--- config.mk ---
export PLATFORM = asap7
export DESIGN_NAME = arb_req_queue
export DESIGN_NICKNAME = d
export VERILOG_FILES = /design/src/rtl/arb_req_queue.sv
export SDC_FILE = /design/constraint.sdc
export NUM_CORES = 1
export LEC_CHECK = 0
export BUFFER_PORTS_ARGS = -buffer_cell BUFx2_ASAP7_75t_R
export CAP_MARGIN = 20
export CORE_MARGIN = 1
export CORE_UTILIZATION = 46
export CORNER = WC
export CTS_BUF_LIST = BUFx8_ASAP7_75t_R
export CTS_CLUSTER_DIAMETER = 8
export DETAILED_ROUTE_END_ITERATION = 10
export GPL_ROUTABILITY_DRIVEN = 0
export GPL_TIMING_DRIVEN = 0
export PLACE_DENSITY = 0.66
export SETUP_SLACK_MARGIN = 30.0
export SYNTH_ARGS = -nofsm -noshare
export SYNTH_HDL_FRONTEND = slang
export SYNTH_SLANG_ARGS = --single-unit
--- constraint.sdc ---
# times in ps, capacitances in fF
create_clock -name clk -period 1530 [get_ports clk]
set_clock_uncertainty 5 [all_clocks]
set_input_delay 306 -clock clk [delete_from_list [all_inputs] [get_ports clk]]
set_output_delay 306 -clock clk [all_outputs]
set_load 10 [all_outputs]
--- src/rtl/arb_req_queue.sv ---
// Upstream request stage for a 2-way arbiter: two per-requester FIFOs,
// a registered request vector, and a one-cycle tagged output pulse.
module arb_req_queue #(
  parameter int DW    = 8,
  parameter int DEPTH = 4
) (
  input  logic          clk,
  input  logic          reset,
  input  logic          push0_valid,
  input  logic [DW-1:0] push0_data,
  output logic          push0_ready,
  input  logic          push1_valid,
  input  logic [DW-1:0] push1_data,
  output logic          push1_ready,
  output logic [1:0]    request,
  input  logic [1:0]    grant,
  output logic          out_valid,
  output logic [DW-1:0] out_data,
  output logic          out_id,
  output logic          error
);

  localparam int AW = $clog2(DEPTH);
  localparam int CW = AW + 1;
  localparam logic [CW-1:0] FULL = CW'(DEPTH);

  logic [DW-1:0] mem0 [DEPTH];
  logic [DW-1:0] mem1 [DEPTH];
  logic [AW-1:0] wp0, rp0, wp1, rp1;
  logic [CW-1:0] cnt0, cnt1;
  logic [CW-1:0] cnt0_nx, cnt1_nx;
  logic          psh0, psh1;
  logic          pop0, pop1;
  logic          bad;

  assign push0_ready = cnt0 < FULL;
  assign push1_ready = cnt1 < FULL;
  assign psh0 = push0_valid && push0_ready;
  assign psh1 = push1_valid && push1_ready;

  // An illegal grant pops nothing; it only latches the error flag.
  always_comb begin
    bad  = 1'b0;
    pop0 = 1'b0;
    pop1 = 1'b0;
    unique case (grant)
      2'b01: begin
        if (cnt0 == '0) bad = 1'b1;
        else pop0 = 1'b1;
      end
      2'b10: begin
        if (cnt1 == '0) bad = 1'b1;
        else pop1 = 1'b1;
      end
      2'b11: bad = 1'b1;
      default: ;
    endcase
  end

  assign cnt0_nx = cnt0 + CW'(psh0) - CW'(pop0);
  assign cnt1_nx = cnt1 + CW'(psh1) - CW'(pop1);

  always_ff @(posedge clk or negedge reset) begin
    if (!reset) begin
      cnt0      <= '0;
      cnt1      <= '0;
      wp0       <= '0;
      rp0       <= '0;
      wp1       <= '0;
      rp1       <= '0;
      request   <= '0;
      out_valid <= 1'b0;
      out_data  <= '0;
      out_id    <= 1'b0;
      error     <= 1'b0;
    end else begin
      cnt0 <= cnt0_nx;
      cnt1 <= cnt1_nx;
      if (psh0) wp0 <= wp0 + 1'b1;
      if (psh1) wp1 <= wp1 + 1'b1;
      if (pop0) rp0 <= rp0 + 1'b1;
      if (pop1) rp1 <= rp1 + 1'b1;
      // Next-state occupancy keeps a registered arbiter off empty queues.
      request   <= {cnt1_nx != '0, cnt0_nx != '0};
      out_valid <= pop0 | pop1;
      if (pop0) begin
        out_data <= mem0[rp0];
        out_id   <= 1'b0;
      end else if (pop1) begin
        out_data <= mem1[rp1];
        out_id   <= 1'b1;
      end
      if (bad) error <= 1'b1;
    end
  end

  always_ff @(posedge clk) begin
    if (psh0) mem0[wp0] <= push0_data;
    if (psh1) mem1[wp1] <= push1_data;
  end

endmodule

# ---- Word-level counts from Yosys, hierarchy flattened
# Memories as Yosys holds them, arrays and structs flattened.
# Index checks and enable logic that the tools add are counted.
dict set report op_classes {
  addsub 8
  magnitude_cmp 2
  eq_ne 3
  muxes 15
  bitwise_logic 1
  reduce_logical 7
}
# cell count
set op_table {}
lappend op_table {{2-to-1 mux 8 bit} 2}
lappend op_table {{2-to-1 mux 1 bit} 12}
lappend op_table {{adder 2 x 1 -> 2 bit (second input constant)} 4}
lappend op_table {{adder 3 x 1 -> 3 bit} 2}
lappend op_table {{logical NOT 3 bit} 2}
lappend op_table {{less-than comparator 3 bit (second input constant)} 2}
lappend op_table {{nonzero test 3 bit} 2}
lappend op_table {{subtractor 3 x 1 -> 3 bit} 2}
lappend op_table {{== test 2 bit (second input constant)} 2}
lappend op_table {{case mux 1 bit (3 select lines)} 1}
lappend op_table {{== test 2 x 1 -> 1 bit (second input constant)} 1}
lappend op_table {{logical AND 1 bit} 2}
lappend op_table {{nonzero test 2 bit} 1}
lappend op_table {{bitwise OR 1 bit} 1}
dict set report word_totals {
  register_bits 27
  mem_bits_rw 64
  input_bits 22
  out_inout_bits 15
  n_memories 2
}
# name words word_bits rd rd_clocked_by_memory_dff wr line
set mem_list {}
lappend mem_list {mem0 4 8 1 0 1 27} ;# logic [DW-1:0] mem0 [DEPTH];
lappend mem_list {mem1 4 8 1 0 1 28} ;# logic [DW-1:0] mem1 [DEPTH];

# ---- Depth between registers and ports, before layout
# Gate-level depths: netlist (run 1).
dict set report depth {
  depth_word 5
  ltp_mapped 10
  ltp_nobuf 8
}

# ---- Least setup slack after synthesis (run 1)
# OpenSTA, ideal clock, no wires.
dict set report synth_path {
  path_kind {input port to flip-flop}
  from {input port push0_valid}
  to {register request[0]}
  setup_ps 36.2
  arrival_ps 642.6
  required_time_ps 1488.8
  setup_slack_ps 846.3
  cell_stages 8
  n_path_buf 1
  cell_sequence {AND2x4 -> OR4x1 -> BUFx3 -> NAND2x2 -> AND2x2 -> FAx1 -> AND5x1 -> AOI21x1}
}
dict set report synth_between {
  elab_chain_len 4
}
# item line
set synth_rtl {}
lappend synth_rtl {{from (decl)} 9} ;# input logic push0_valid,
lappend synth_rtl {{logical AND 1 bit} 38} ;# assign psh0 = push0_valid && push0_ready;
lappend synth_rtl {{adder 3 x 1 -> 3 bit} 60} ;# assign cnt0_nx = cnt0 + CW'(psh0) - CW'(pop0);
lappend synth_rtl {{subtractor 3 x 1 -> 3 bit} 60}
lappend synth_rtl {{nonzero test 3 bit} 84} ;# request <= {cnt1_nx != '0, cnt0_nx != '0};
lappend synth_rtl {{to (signal assigned)} 84}
lappend synth_rtl {{to (decl)} 15} ;# output logic [1:0] request,
# Every way passes these cells.
# A chain may end at the register's enable or synchronous reset.

# ---- Final worst setup path (run 1)
# Same ends and word-level chain as after synthesis.

==> run_results.csv, run 1 <==
group,metric,value,unit
synthesis,total_of_flip_flops_plus_latches_after_synthesis,91,
detailed_routing,detail_route.wirelength,1163,µm
global_routing,gr-max-usage-layer,"M2",
synthesis,seq_area_frac_synth,0.4552,
synthesis,syn_area,63.48,µm²
setup_path,worst_r2r_path_depth,8,
cts,deepest_clock_path_buffer_count,2,
worst_hold_path,holdCritPathClass,"reg2reg",
cts,cts.hold.buffers_added,0,
cts,h-tree-depth,3,
finish,finalNetCount,559,
finish,drive_gt1_frac,0.2852,
detailed_routing,num_vias,4128,
synthesis,postSynthCellCount,462,
power_and_ir_drop,p_per_area,4369,nW/µm²
detailed_routing,drtIter0Drc,71,
setup_path,slowest_stage,"FAx1_ASAP7_75t_R",
power_and_ir_drop,switching_share,0.3631,
cts,cts_root_buf,"BUFx8_ASAP7_75t_R",
run_status,result_of_the_run,"completed",
sta,timing.slew.headroom,0.4279,
detailed_routing,detail_route.first_pass.iterations,2,
floorplanning,floorplan.die.width,13.75,µm
global_routing,gr_layer_usage_m3,0.1445,
detailed_routing,wl_per_cell,1.858,µm
synthesis,post_synth.cell_area_avg,0.1374,µm²
floorplanning,placeableCoreArea,136.0,µm²
floorplanning,die-area,189.0,µm²
cts,cts_made_buffers,9,
setup_path,timing.critical_path.required,1572,ps
sta,tightest_slew,183.1,ps
global_routing,global_route.usage.total,0.07886,
sta,worst_hold_slack,93.03,ps
power_and_ir_drop,share_seq_of_total_power,0.396,
detailed_routing,drt.antenna.violating_nets,0,
detailed_routing,vias_per_cell,6.594,
finish,seq_area,28.90,µm²
setup_path,crit_path_category,"in2reg",
worst_hold_path,hold_depth,2,
placed_design,place.port_buffers,36,
sta,hold_viol,0,
power_and_ir_drop,ir_drop,1439,µV
power_and_ir_drop,logic_gate_share_of_total_power,0.485,
sta,rsz_0062_raised_after_global_routing,"false",
sta,fin_crit_share,0.4353,
run,drv_cap,0,
sta,timing.final.crit_period,666.1,ps
finish,multi_input_combinational_cell_area,28.15,µm²
floorplanning,io-pin-count,37,
global_routing,first_global_vias,3875,
finish,final_util,0.5285,
placed_design,dpl.hpwl,825,µm
setup_path,worst_path_largest_cell_delay,102,ps
power_and_ir_drop,total_switching_power,0.1141,mW
cts,postCtsSetupRepairBufs,0,
finish,layout.filler_cells,708,
finish,n_antenna_cell,0,
power_and_ir_drop,fin_total_pwr,0.3141,mW
setup_path,worst_setup_path_end_kind,"flop",
cts,postCtsResizedCells,0,
placed_design,placed_cell_area,69.75,µm²
power_and_ir_drop,cellLeakagePower,738.5,nW
power_and_ir_drop,clkPwrFrac,0.119,
sta,timing.fmax,1501,MHz
finish,stdcell_area,71.89,µm²
synthesis,ys.warnings.count,1,
detailed_routing,drt_drc_violations_left,0,
global_routing,globalRouteOverflowTotal,0,
global_routing,grt_pass1_wl,1910,µm
sta,drv_slew,0,
power_and_ir_drop,intPower,0.1993,mW
floorplanning,fp.dieH,13.75,µm
cts,cts_tree,"done",
setup_path,critPathMaxFanout,4,
global_routing,grt_util_m4,0.01686,
sta,setup-tns-final,0,ps
cts,clock-sinks,91,
global_routing,m2_usage,0.1970,
cts,worst_skew_pair.late_latency,78,ps
setup_path,crit_chain,"BUFx2, AND2x4, OR4x1, BUFx3, NAND2x2, AND2x2, FAx1, AND5x1, AOI21x1",
setup_path,timing.critical_path.arrival,708,ps
cts,cts.clk_slew.worst_paths,26,ps
floorplanning,floorplan.initialDensity,0.4666,
setup_path,launching_element_type_of_the_critical_path,"input pin",
finish,area_growth_syn_to_layout,13.25,%
synthesis,yosysUniqueCellTypes,35,
global_routing,grt_start_max_net_pins,28,
sta,setup_violations,0,
floorplanning,rows,43,
## flip-flops by register name, summed over array words and instances, names as in the netlist
signal	flops
mem0	32
rp0	2
out_data	8
mem1	32
wp0	2
out_valid	1
error	1
cnt1	3
request	2
rp1	2
cnt0	3
wp1	2
out_id	1
## layout make-up
type,instances,area share
well taps,86,0.03488
plain buffers,31,0.05293
clock inverters,6,0.005476
tie cells,27,0.01643
flip-flops and latches,91,0.4019
repair buffers,36,0.03650
multi-input cells,281,0.3916
clock buffers,10,0.02434
inverters,58,0.03590
## cells in the mapped netlist, drive strengths merged
| cell | instances | area share |
|---|---|---|
| AND4 | 3 | 0.0048 |
| OR2 | 2 | 0.0041 |
| XOR2 | 1 | 0.0025 |
| AND2 | 4 | 0.0064 |
| INV | 58 | 0.041 |
| OA21 | 33 | 0.053 |
| DFFHQN | 64 | 0.29 |
| AO31 | 2 | 0.0073 |
| NAND3 | 2 | 0.0071 |
| AOI21 | 1 | 0.0018 |
| OAI21 | 3 | 0.0055 |
| NAND2 | 55 | 0.079 |
| OR3 | 6 | 0.0083 |
| XNOR2 | 7 | 0.018 |
| FA | 2 | 0.0064 |
| OR4 | 2 | 0.0032 |
| AO21 | 65 | 0.090 |
| DFFASRHQN | 27 | 0.16 |
| NOR2 | 50 | 0.069 |
| AND5 | 1 | 0.0018 |
| AO221 | 10 | 0.023 |
| TIEHI | 1 | 0.00069 |
| BUF | 31 | 0.060 |
| AND3 | 14 | 0.019 |
| MAJ | 2 | 0.0041 |
| OA211 | 16 | 0.029 |
## critical path: cells and delay by family
family / cells / cell delay [ps]
adder cells (fa/ha/maj): 1 / 102
buffers and inverters: 2 / 65
AND/OR/NAND/NOR: 5 / 215
AO/OA/AOI/OAI: 1 / 18
## final timing paths
check                            start    endpoint  slack (ps)
setup / recovery           push0_valid  request[0]         864
hold / removal              mem0[3][6]  mem0[3][6]          93
setup reg to reg               cnt0[2]  request[0]         977
hold reg to reg             mem0[3][6]  mem0[3][6]          93
max in group asynchronous        reset      wp1[1]        1226
min in group asynchronous        reset     cnt0[2]         256
## routing by layer
layer,part of all wire,up-vias,routed length (µm)
M1,-,1614,-
M2,0.44,2265,514
M3,0.45,221,526
M4,0.077,28,89
M5,0.028,0,32
M6,0,0,0
M7,0,-,0
## layout by cell type, fill, tap and decap left out, types with 2 or more instances in the layout
cell type,instances
XNOR2x2_ASAP7_75t_R,5
BUFx3_ASAP7_75t_R,12
AND4x1_ASAP7_75t_R,3
OAI21x1_ASAP7_75t_R,3
AND2x2_ASAP7_75t_R,3
NAND2x2_ASAP7_75t_R,3
OA21x2_ASAP7_75t_R,33
BUFx12f_ASAP7_75t_R,3
NOR2x1_ASAP7_75t_R,50
DFFASRHQNx1_ASAP7_75t_R,27
XNOR2x1_ASAP7_75t_R,2
OR3x1_ASAP7_75t_R,6
NAND2x1_ASAP7_75t_R,52
BUFx8_ASAP7_75t_R,10
AO21x1_ASAP7_75t_R,65
FAx1_ASAP7_75t_R,2
AND3x1_ASAP7_75t_R,14
OR4x1_ASAP7_75t_R,2
BUFx2_ASAP7_75t_R,41
INVx1_ASAP7_75t_R,56
INVx3_ASAP7_75t_R,2
DFFHQNx1_ASAP7_75t_R,64
MAJx2_ASAP7_75t_R,2
BUFx6f_ASAP7_75t_R,11
INVx2_ASAP7_75t_R,5
AO31x2_ASAP7_75t_R,2
TIEHIx1_ASAP7_75t_R,27
OA211x2_ASAP7_75t_R,16
AO221x1_ASAP7_75t_R,10
## per-stage QoR
stage	setup slack, ps	cells
2_1_floorplan	846.3	488
3_3_place_gp	796.5	610
3_5_place_dp	782.1	610
4_1_cts	865.3	626
5_1_grt	847.4	626
6_report	863.9	626
## logic make-up after synthesis
| logic type | count (synthesis) | synth area share |
|---|---|---|
| buffers and inverters | 89 | 0.1006 |
| AND/OR/NAND/NOR | 139 | 0.2026 |
| AO/OA/AOI/OAI | 130 | 0.2097 |
| flip-flops | 91 | 0.4552 |
| adder cells (fa/ha/maj) | 4 | 0.01056 |
| XOR/XNOR | 8 | 0.02067 |
| other | 1 | 0.0006890 |
## power by group through the flow
stage | Sequential [mW] | Combinational, mW | Clock [mW]
floorplan | 0.127 | 0.131 | 0
global placement | 0.126 | 0.151 | 0
finish | 0.124 | 0.152 | 0.0372
CTS | 0.125 | 0.153 | 0.0378
global route | 0.127 | 0.160 | 0.0394
detailed placement | 0.126 | 0.152 | 0
No activity file was read; power rests on OpenSTA's default activity.
==> run 2, diff against run 1 <==
--- a/config.mk
+++ b/config.mk
@@ -5,6 +5,7 @@
 export SDC_FILE = /design/constraint.sdc
 export NUM_CORES = 1
 export LEC_CHECK = 0
+export ABC_AREA = 1
 export BUFFER_PORTS_ARGS = -buffer_cell BUFx2_ASAP7_75t_R
 export CAP_MARGIN = 20
 export CORE_MARGIN = 1
@@ -15,7 +16,7 @@
 export DETAILED_ROUTE_END_ITERATION = 10
 export GPL_ROUTABILITY_DRIVEN = 0
 export GPL_TIMING_DRIVEN = 0
-export PLACE_DENSITY = 0.66
+export PLACE_DENSITY = 0.68
 export SETUP_SLACK_MARGIN = 30.0
 export SYNTH_ARGS = -nofsm -noshare
 export SYNTH_HDL_FRONTEND = slang
==> constraint.sdc (replaced) <==
# times in ps, capacitances in fF
create_clock -name clk -period 590 [get_ports clk]
set_clock_uncertainty 5 [all_clocks]
set_input_delay 118 -clock clk [delete_from_list [all_inputs] [get_ports clk]]
set_output_delay 118 -clock clk [all_outputs]
set_load 10 [all_outputs]
==> run 2 against run 1 <==
  * Via count is 8.3% lower
  * Sequential share of layout area is 0.85 points lower
  * Area after synthesis is 2.3% higher
  * Sequential cell count stayed put
  * Clock-buffer cell count is 1 higher
  * Cell area is 2.2% higher
  * First-iteration DRC count is 20% lower
==> run_results.csv, run 2 <==
group,metric,value,unit
floorplanning,die-area,192.6,µm²
setup_path,worst_r2r_path_depth,9,
detailed_routing,detail_route.first_pass.iterations,3,
setup_path,worst_r2r_startpoint,"cnt1[2]",
setup_path,timing.critical_path.from,"cnt1[2]",
synthesis,async_flop_share,0.2967,
detailed_routing,vias_per_cell,6.352,
setup_path,endpoint,"request[1]",
synthesis,synth.largest_area_cell,"DFFHQNx1_ASAP7_75t_R",
cts,cts_made_buffers,9,
sta,drv_slew,0,
cts,postCtsSetupRepairBufs,0,
detailed_routing,drtIter0Drc,57,
synthesis,synth_area_leaders,"DFFHQNx1_ASAP7_75t_R, DFFASRHQNx1_ASAP7_75t_R, NOR2x1_ASAP7_75t_R",
floorplanning,floorplan.die.width,13.88,µm
setup_path,slowest_stage,"DFFASRHQNx1_ASAP7_75t_R",
setup_path,crit_chain,"NAND3x1, NAND3x1, AOI21x1, FAx1, INVx1, AO21x1, BUFx2, NOR2x1, OAI21x1",
setup_path,critPathMaxFanout,5,
sta,setup_violations,0,
finish,finalNetCount,529,
setup_path,worst_setup_path_end_kind,"flop",
sta,rsz_0062_raised_after_global_routing,"false",
cts,h-tree-depth,3,
detailed_routing,wl_per_cell,1.862,µm
setup_path,worstPathBufferInverterCount,2,
setup_path,crit_path_category,"reg2reg",
synthesis,syn_area,64.91,µm²
sta,timing.final.crit_period,466.3,ps
synthesis,ys.warnings.count,1,
cts,worst_skew_pair.late_latency,77,ps
synthesis,post_synth_most_frequent_cells,"DFFHQNx1_ASAP7_75t_R, NOR2x1_ASAP7_75t_R, AO21x1_ASAP7_75t_R, NAND2x1_ASAP7_75t_R",
detailed_routing,drt_drc_violations_left,0,
detailed_routing,drt.antenna.violating_nets,0,
placed_design,placed_cell_area,71.18,µm²
finish,layout_common_cells,"DFFHQNx1_ASAP7_75t_R, NOR2x1_ASAP7_75t_R, AO21x1_ASAP7_75t_R",
finish,layout.filler_cells,676,
finish,drive_gt1_frac,0.2882,
synthesis,synth.top_cell.area_share,0.2875,
setup_path,r2r-end,"request[1]",
cts,cts_root_buf,"BUFx8_ASAP7_75t_R",
sta,worst_hold_slack,68.34,ps
sta,timing.slew.headroom,0.4028,
cts,deepest_clock_path_buffer_count,2,
finish,stdcell_area,73.45,µm²
floorplanning,floorplan.initialDensity,0.4728,
detailed_routing,detail_route.wirelength,1110,µm
setup_path,worst_path_largest_cell_delay,132,ps
cts,cts.clk_slew.worst_paths,25,ps
finish,area_growth_syn_to_layout,13.16,%
detailed_routing,num_vias,3786,
worst_hold_path,holdCritPathClass,"in2async",
sta,setup-tns-final,0,ps
global_routing,grt_start_max_net_pins,28,
sta,hold_viol,0,
floorplanning,io-pin-count,37,
power_and_ir_drop,ir_drop,3664,µV
global_routing,first_global_vias,3729,
finish,stdcell_count,596,
synthesis,postSynthCellCount,432,
floorplanning,rows,43,
setup_path,r2r_slack,124,ps
setup_path,timing.critical_path.max_delay_family,"flip-flops",
floorplanning,placeableCoreArea,137.3,µm²
synthesis,cell_with_the_most_instances_after_synthesis,"DFFHQNx1_ASAP7_75t_R",
run_status,result_of_the_run,"completed",
synthesis,seq_area_frac_synth,0.4452,
global_routing,grt_pass1_wl,1848,µm
setup_path,launching_element_type_of_the_critical_path,"flop",
setup_path,critical_path_s_most_frequent_cell,"NAND3x1_ASAP7_75t_R",
power_and_ir_drop,cellLeakagePower,766.7,nW
global_routing,global_route.usage.total,0.07581,
setup_path,timing.critical_path.arrival,509,ps
floorplanning,fp.dieH,13.88,µm
placed_design,place.port_buffers,36,
sta,tightest_slew,191.1,ps
cts,cts_tree,"done",
global_routing,globalRouteOverflowTotal,0,
setup_path,timing.critical_path.required,633,ps
synthesis,yosysUniqueCellTypes,28,
synthesis,post_synth.cell_area_avg,0.1503,µm²
synthesis,synth_ff_type,"DFFHQNx1_ASAP7_75t_R",
sta,timing.fmax,2144,MHz
cts,clock-sinks,91,
sta,fin_crit_share,0.7904,
cts,postCtsResizedCells,0,
run,drv_cap,0,
cts,cts.hold.buffers_added,0,
setup_path,path_length_in_cells_of_the_critical_path,9,
synthesis,total_of_flip_flops_plus_latches_after_synthesis,91,
finish,n_antenna_cell,0,
placed_design,dpl.hpwl,811.3,µm
power_and_ir_drop,fin_total_pwr,0.7958,mW
placed_design,placed_cells,580,
finish,most_common_cell_after_layout_fill_and_taps_aside,"DFFHQNx1_ASAP7_75t_R",
power_and_ir_drop,p_per_area,10830,nW/µm²
finish,reg.largest.list,"mem0 x32, mem1 x32, out_data x8",
run 2: cell count changes after synthesis, sizes merged, moves of 9 or more:
cell / change
AND2: +25
AOI211: +25
NAND2: -25
INV: -23
NAND3: +18
OAI21: +18
OA211: -16
AO21: -14
AND3: -13
AO221: -10
AOI21: +10
OA21: -9
run 2: cell families (layout without fill, tap and decap cells):
kind of cell | count (synthesis) | after routing | share of synthesized area
flops | 91 | 91 | 0.4452
fa+ha+maj | 2 | 2 | 0.006289
other cells | 1 | 27 | 0.0006739
buf+inv | 59 | 111 | 0.07749
compound gates | 132 | 132 | 0.2314
xor+xnor | 8 | 8 | 0.01977
simple gates | 139 | 139 | 0.2192
run 2: where the power goes:
| group | switching (mW) | internal, mW |
|---|---|---|
| Sequential | 0.0515 | 0.271 |
| Combinational | 0.202 | 0.169 |
| Clock | 0.0488 | 0.0520 |
run 2: metal layers:
layer | vias to the layer above | share of wire | global-route usage | routed length [µm]
M5 | 0 | 0.037 | 0.03061 | 41
M3 | 143 | 0.50 | 0.1543 | 556
M1 | 1537 | - | - | -
M7 | - | 0 | 0 | 0
M6 | 0 | 0 | 0 | 0
M2 | 2068 | 0.40 | 0.1673 | 449
M4 | 38 | 0.057 | 0.01847 | 63
run 2: worst register-to-register path: cells and delay by family, from the launching register on:
family / cells / stage delay (ps)
flops: 1 / 132
simple gates: 3 / 127
fa+ha+maj: 1 / 39
buf+inv: 2 / 49
compound gates: 3 / 86
run 2: final cells by class:
| cell class | instances | area (µm²) | share of cell area |
|---|---|---|---|
| Tap cell | 86 | 2.508 | 0.03414 |
| Clock inverter | 5 | 0.3499 | 0.004764 |
| Buffer | 24 | 3.339 | 0.04545 |
| Sequential cell | 91 | 28.90 | 0.3934 |
| Tie cell | 27 | 1.181 | 0.01608 |
| Timing Repair Buffer | 36 | 2.624 | 0.03573 |
| Clock buffer | 11 | 1.925 | 0.02620 |
| Multi-Input combinational cell | 281 | 30.94 | 0.4212 |
| Inverter | 35 | 1.691 | 0.02303 |
run 2: worst min path at each step:
stage | startpoint | endpoint
after global routing | reset | wp0[1]
after floorplan | reset | cnt0[0]
final | reset | cnt0[1]
after CTS | reset | cnt0[2]
after detailed placement | mem0[2][1] | mem0[2][1]
after global placement | mem1[0][7] | mem1[0][7]
run 2: through the flow:
step                utilization  setup WS [ps]
floorplan                     -          58.54
global placement         0.5184          115.1
detailed placement       0.5184          108.2
CTS                      0.5350          121.1
global route             0.5350          97.29
finish                   0.5350          123.7
==> run 3, diff against run 2 <==
--- a/config.mk
+++ b/config.mk
@@ -5,7 +5,7 @@
 export SDC_FILE = /design/constraint.sdc
 export NUM_CORES = 1
 export LEC_CHECK = 0
-export ABC_AREA = 1
+export ABC_AREA = 0
 export BUFFER_PORTS_ARGS = -buffer_cell BUFx2_ASAP7_75t_R
 export CAP_MARGIN = 20
 export CORE_MARGIN = 1
==> constraint.sdc (replaced) <==
# times in ps, capacitances in fF
create_clock -name clk -period 380 [get_ports clk]
set_clock_uncertainty 5 [all_clocks]
set_input_delay 76 -clock clk [delete_from_list [all_inputs] [get_ports clk]]
set_output_delay 76 -clock clk [all_outputs]
set_load 10 [all_outputs]
==> run 3 against run 2 <==
  * Cell area up 13%
  * Sequential cell count unchanged
  * Register-to-register slack worse by 230 ps
  * Critical path type unchanged
  * Critical path depth unchanged
  * Sequential share of layout area down 4.4 points
  * The run now ends with setup timing unresolved
==> run_results.csv, run 3 (same netlist as run 1, synthesis figures left out) <==
group,metric,value,unit
finish,area_growth_syn_to_layout,30.34,%
power_and_ir_drop,ir_drop,5604,µV
setup_path,launching_element_type_of_the_critical_path,"flop",
setup_path,worst_path_largest_cell_delay,114,ps
finish,reg.largest.list,"mem0 x32, mem1 x32, out_data x8",
setup_path,timing.critical_path.required,423,ps
finish,layout_common_cells,"AO21x1_ASAP7_75t_R, DFFHQNx1_ASAP7_75t_R, INVx1_ASAP7_75t_R",
finish,drive_gt1_frac,0.4118,
detailed_routing,drt.antenna.violating_nets,0,
floorplanning,io-pin-count,37,
sta,timing.final.crit_period,484.1,ps
floorplanning,die-area,189.0,µm²
setup_path,worst_setup_path_end_kind,"flop",
sta,fin_ws,-104.1,ps
setup_path,timing.critical_path.max_delay_family,"simple AND/OR/NAND/NOR gates",
sta,rsz_0062_raised_after_global_routing,"true",
sta,drv_slew,0,
setup_path,worstPathBufferInverterCount,2,
floorplanning,rows,43,
worst_hold_path,holdCritPathClass,"in2async",
finish,stdcell_area,82.74,µm²
setup_path,path_length_in_cells_of_the_critical_path,9,
global_routing,grt_pass1_wl,1884,µm
setup_path,slowest_stage,"DFFASRHQNx1_ASAP7_75t_R",
global_routing,first_global_vias,3977,
detailed_routing,drt_drc_violations_left,0,
cts,clock-sinks,91,
setup_path,critical_path_s_most_frequent_cell,"BUFx3_ASAP7_75t_R",
sta,timing.slew.headroom,0.4046,
cts,deepest_clock_path_buffer_count,2,
setup_path,crit_path_category,"reg2reg",
placed_design,dpl.hpwl,805.3,µm
setup_path,timing.critical_path.arrival,527,ps
detailed_routing,m3_length,593,µm
cts,cts_made_buffers,9,
setup_path,critPathMaxFanout,4,
sta,timing.fmax,2066,MHz
finish,finalNetCount,614,
detailed_routing,wl_per_cell,1.833,µm
floorplanning,placeableCoreArea,136.0,µm²
cts,worst_skew_pair.late_latency,78,ps
setup_path,r2r-end,"request[0]",
placed_design,place.port_buffers,36,
run_status,failing_checks,"setup timing",
finish,layout.filler_cells,733,
global_routing,global_route.usage.total,0.07808,
cts,cts.hold.buffers_added,0,
cts,cts_tree,"done",
sta,fin_crit_share,1.274,
detailed_routing,detail_route.wirelength,1248,µm
setup_path,worst_r2r_path_depth,9,
run,drv_cap,0,
global_routing,globalRouteOverflowTotal,0,
setup_path,timing.critical_path.from,"cnt0[2]",
floorplanning,floorplan.initialDensity,0.4666,
finish,seq_area,28.90,µm²
sta,worst_hold_slack,24.38,ps
detailed_routing,m2_length,529,µm
cts,cts_root_buf,"BUFx8_ASAP7_75t_R",
detailed_routing,num_vias,4355,
detailed_routing,detail_route.first_pass.iterations,3,
finish,multi_input_combinational_cell_area,30.44,µm²
detailed_routing,drtIter0Drc,104,
sta,setup_violations,35,
floorplanning,fp.dieH,13.75,µm
power_and_ir_drop,p_per_area,16970,nW/µm²
setup_path,endpoint,"request[0]",
sta,hold_viol,0,
setup_path,crit_chain,"AND3x1, OR4x1, BUFx3, NAND2x2, AND2x4, FAx1, BUFx3, AND5x1, AOI21x1",
global_routing,grt_start_max_net_pins,28,
setup_path,r2r_slack,-104,ps
sta,tightest_slew,190.5,ps
floorplanning,floorplan.die.width,13.75,µm
setup_path,worst_r2r_startpoint,"cnt0[2]",
finish,n_antenna_cell,0,
cts,cts.clk_slew.worst_paths,26,ps
run_status,result_of_the_run,"complete, but fails checks",
detailed_routing,vias_per_cell,6.395,
detailed_routing,m4_length,92,µm
cts,h-tree-depth,3,
placed_design,placed_cell_area,71.92,µm²
finish,most_common_cell_after_layout_fill_and_taps_aside,"AO21x1_ASAP7_75t_R",
power_and_ir_drop,cellLeakagePower,1020,nW
run 3: cell types whose count changed in the layout (fill, tap and decap cells not counted), sizes merged, moves of 23 or more:
cell    delta
NAND2     +25
INV       +23
AOI211    -25
AND2      -25
BUF       +62
run 3: per-stage QoR:
| step | total power [mW] | utilization | instances | worst slack, ps | TNS (ps) |
|---|---|---|---|---|---|
| final | 1.404 | 0.6082 | 681 | -104.1 | -1084 |
| after global routing | 1.451 | 0.6082 | 681 | -113.9 | -1502 |
| after CTS | 1.349 | 0.5735 | 658 | -89.58 | -446.3 |
| after detailed placement | 1.148 | 0.5287 | 610 | -161.4 | -606.9 |
| after global placement | 1.142 | 0.5287 | 610 | -159.3 | -602.1 |
| after floorplan | 1.065 | - | 488 | -204.9 | -3186 |
run 3: layer usage:
| layer | part of all wire | up-vias | GRT usage |
|---|---|---|---|
| M3 | 0.48 | 202 | 0.1501 |
| M2 | 0.42 | 2399 | 0.1870 |
| M1 | - | 1725 | - |
| M4 | 0.074 | 29 | 0.01623 |
| M7 | 0 | - | 0 |
| M5 | 0.026 | 0 | 0.02933 |
| M6 | 0 | 0 | 0 |
run 3: area by class of cell:
type / instances / area share
inverters: 58 / 0.03137
plain buffers: 31 / 0.06167
multi-input cells: 281 / 0.3679
clock buffers: 11 / 0.02326
clock inverters: 5 / 0.002996
repair buffers: 91 / 0.1189
tie cells: 27 / 0.01427
well taps: 86 / 0.03031
flip-flops and latches: 91 / 0.3493
run 3: worst min-delay path by stage:
stage | depth (start not counted) | endpoint | from | slack [ps]
2_1_floorplan | 0 | cnt0[0] | reset | 43
3_3_place_gp | 2 | mem0[3][1] | mem0[3][1] | 90
3_5_place_dp | 2 | mem0[3][1] | mem0[3][1] | 91
4_1_cts | 1 | request[0] | reset | 27
5_1_grt | 2 | mem0[0][1] | push0_data[1] | 25
6_report | 1 | request[0] | reset | 24
run 3: worst register-to-register path: stages, from the launching register on:
cell	delay, ps
DFFASRHQNx1_ASAP7_75t_R	114
AND3x1_ASAP7_75t_R	42
OR4x1_ASAP7_75t_R	61
BUFx3_ASAP7_75t_R	33
NAND2x2_ASAP7_75t_R	19
AND2x4_ASAP7_75t_R	30
FAx1_ASAP7_75t_R	59
BUFx3_ASAP7_75t_R	39
AND5x1_ASAP7_75t_R	34
AOI21x1_ASAP7_75t_R	19
run 3: timing repair:
item	in CTS	in global routing
gates resized for setup	20	69
gates cloned	0	4
setup buffers	32	19
pin swaps	11	18
setup endpoints to repair	39	74
run 3: where the power goes:
group | total (mW) | internal, mW | switching, mW | leakage (nW)
sequential | 0.506 | 0.417 | 0.0881 | 271
combinational | 0.747 | 0.408 | 0.338 | 711
clock | 0.151 | 0.0789 | 0.0723 | 38.8
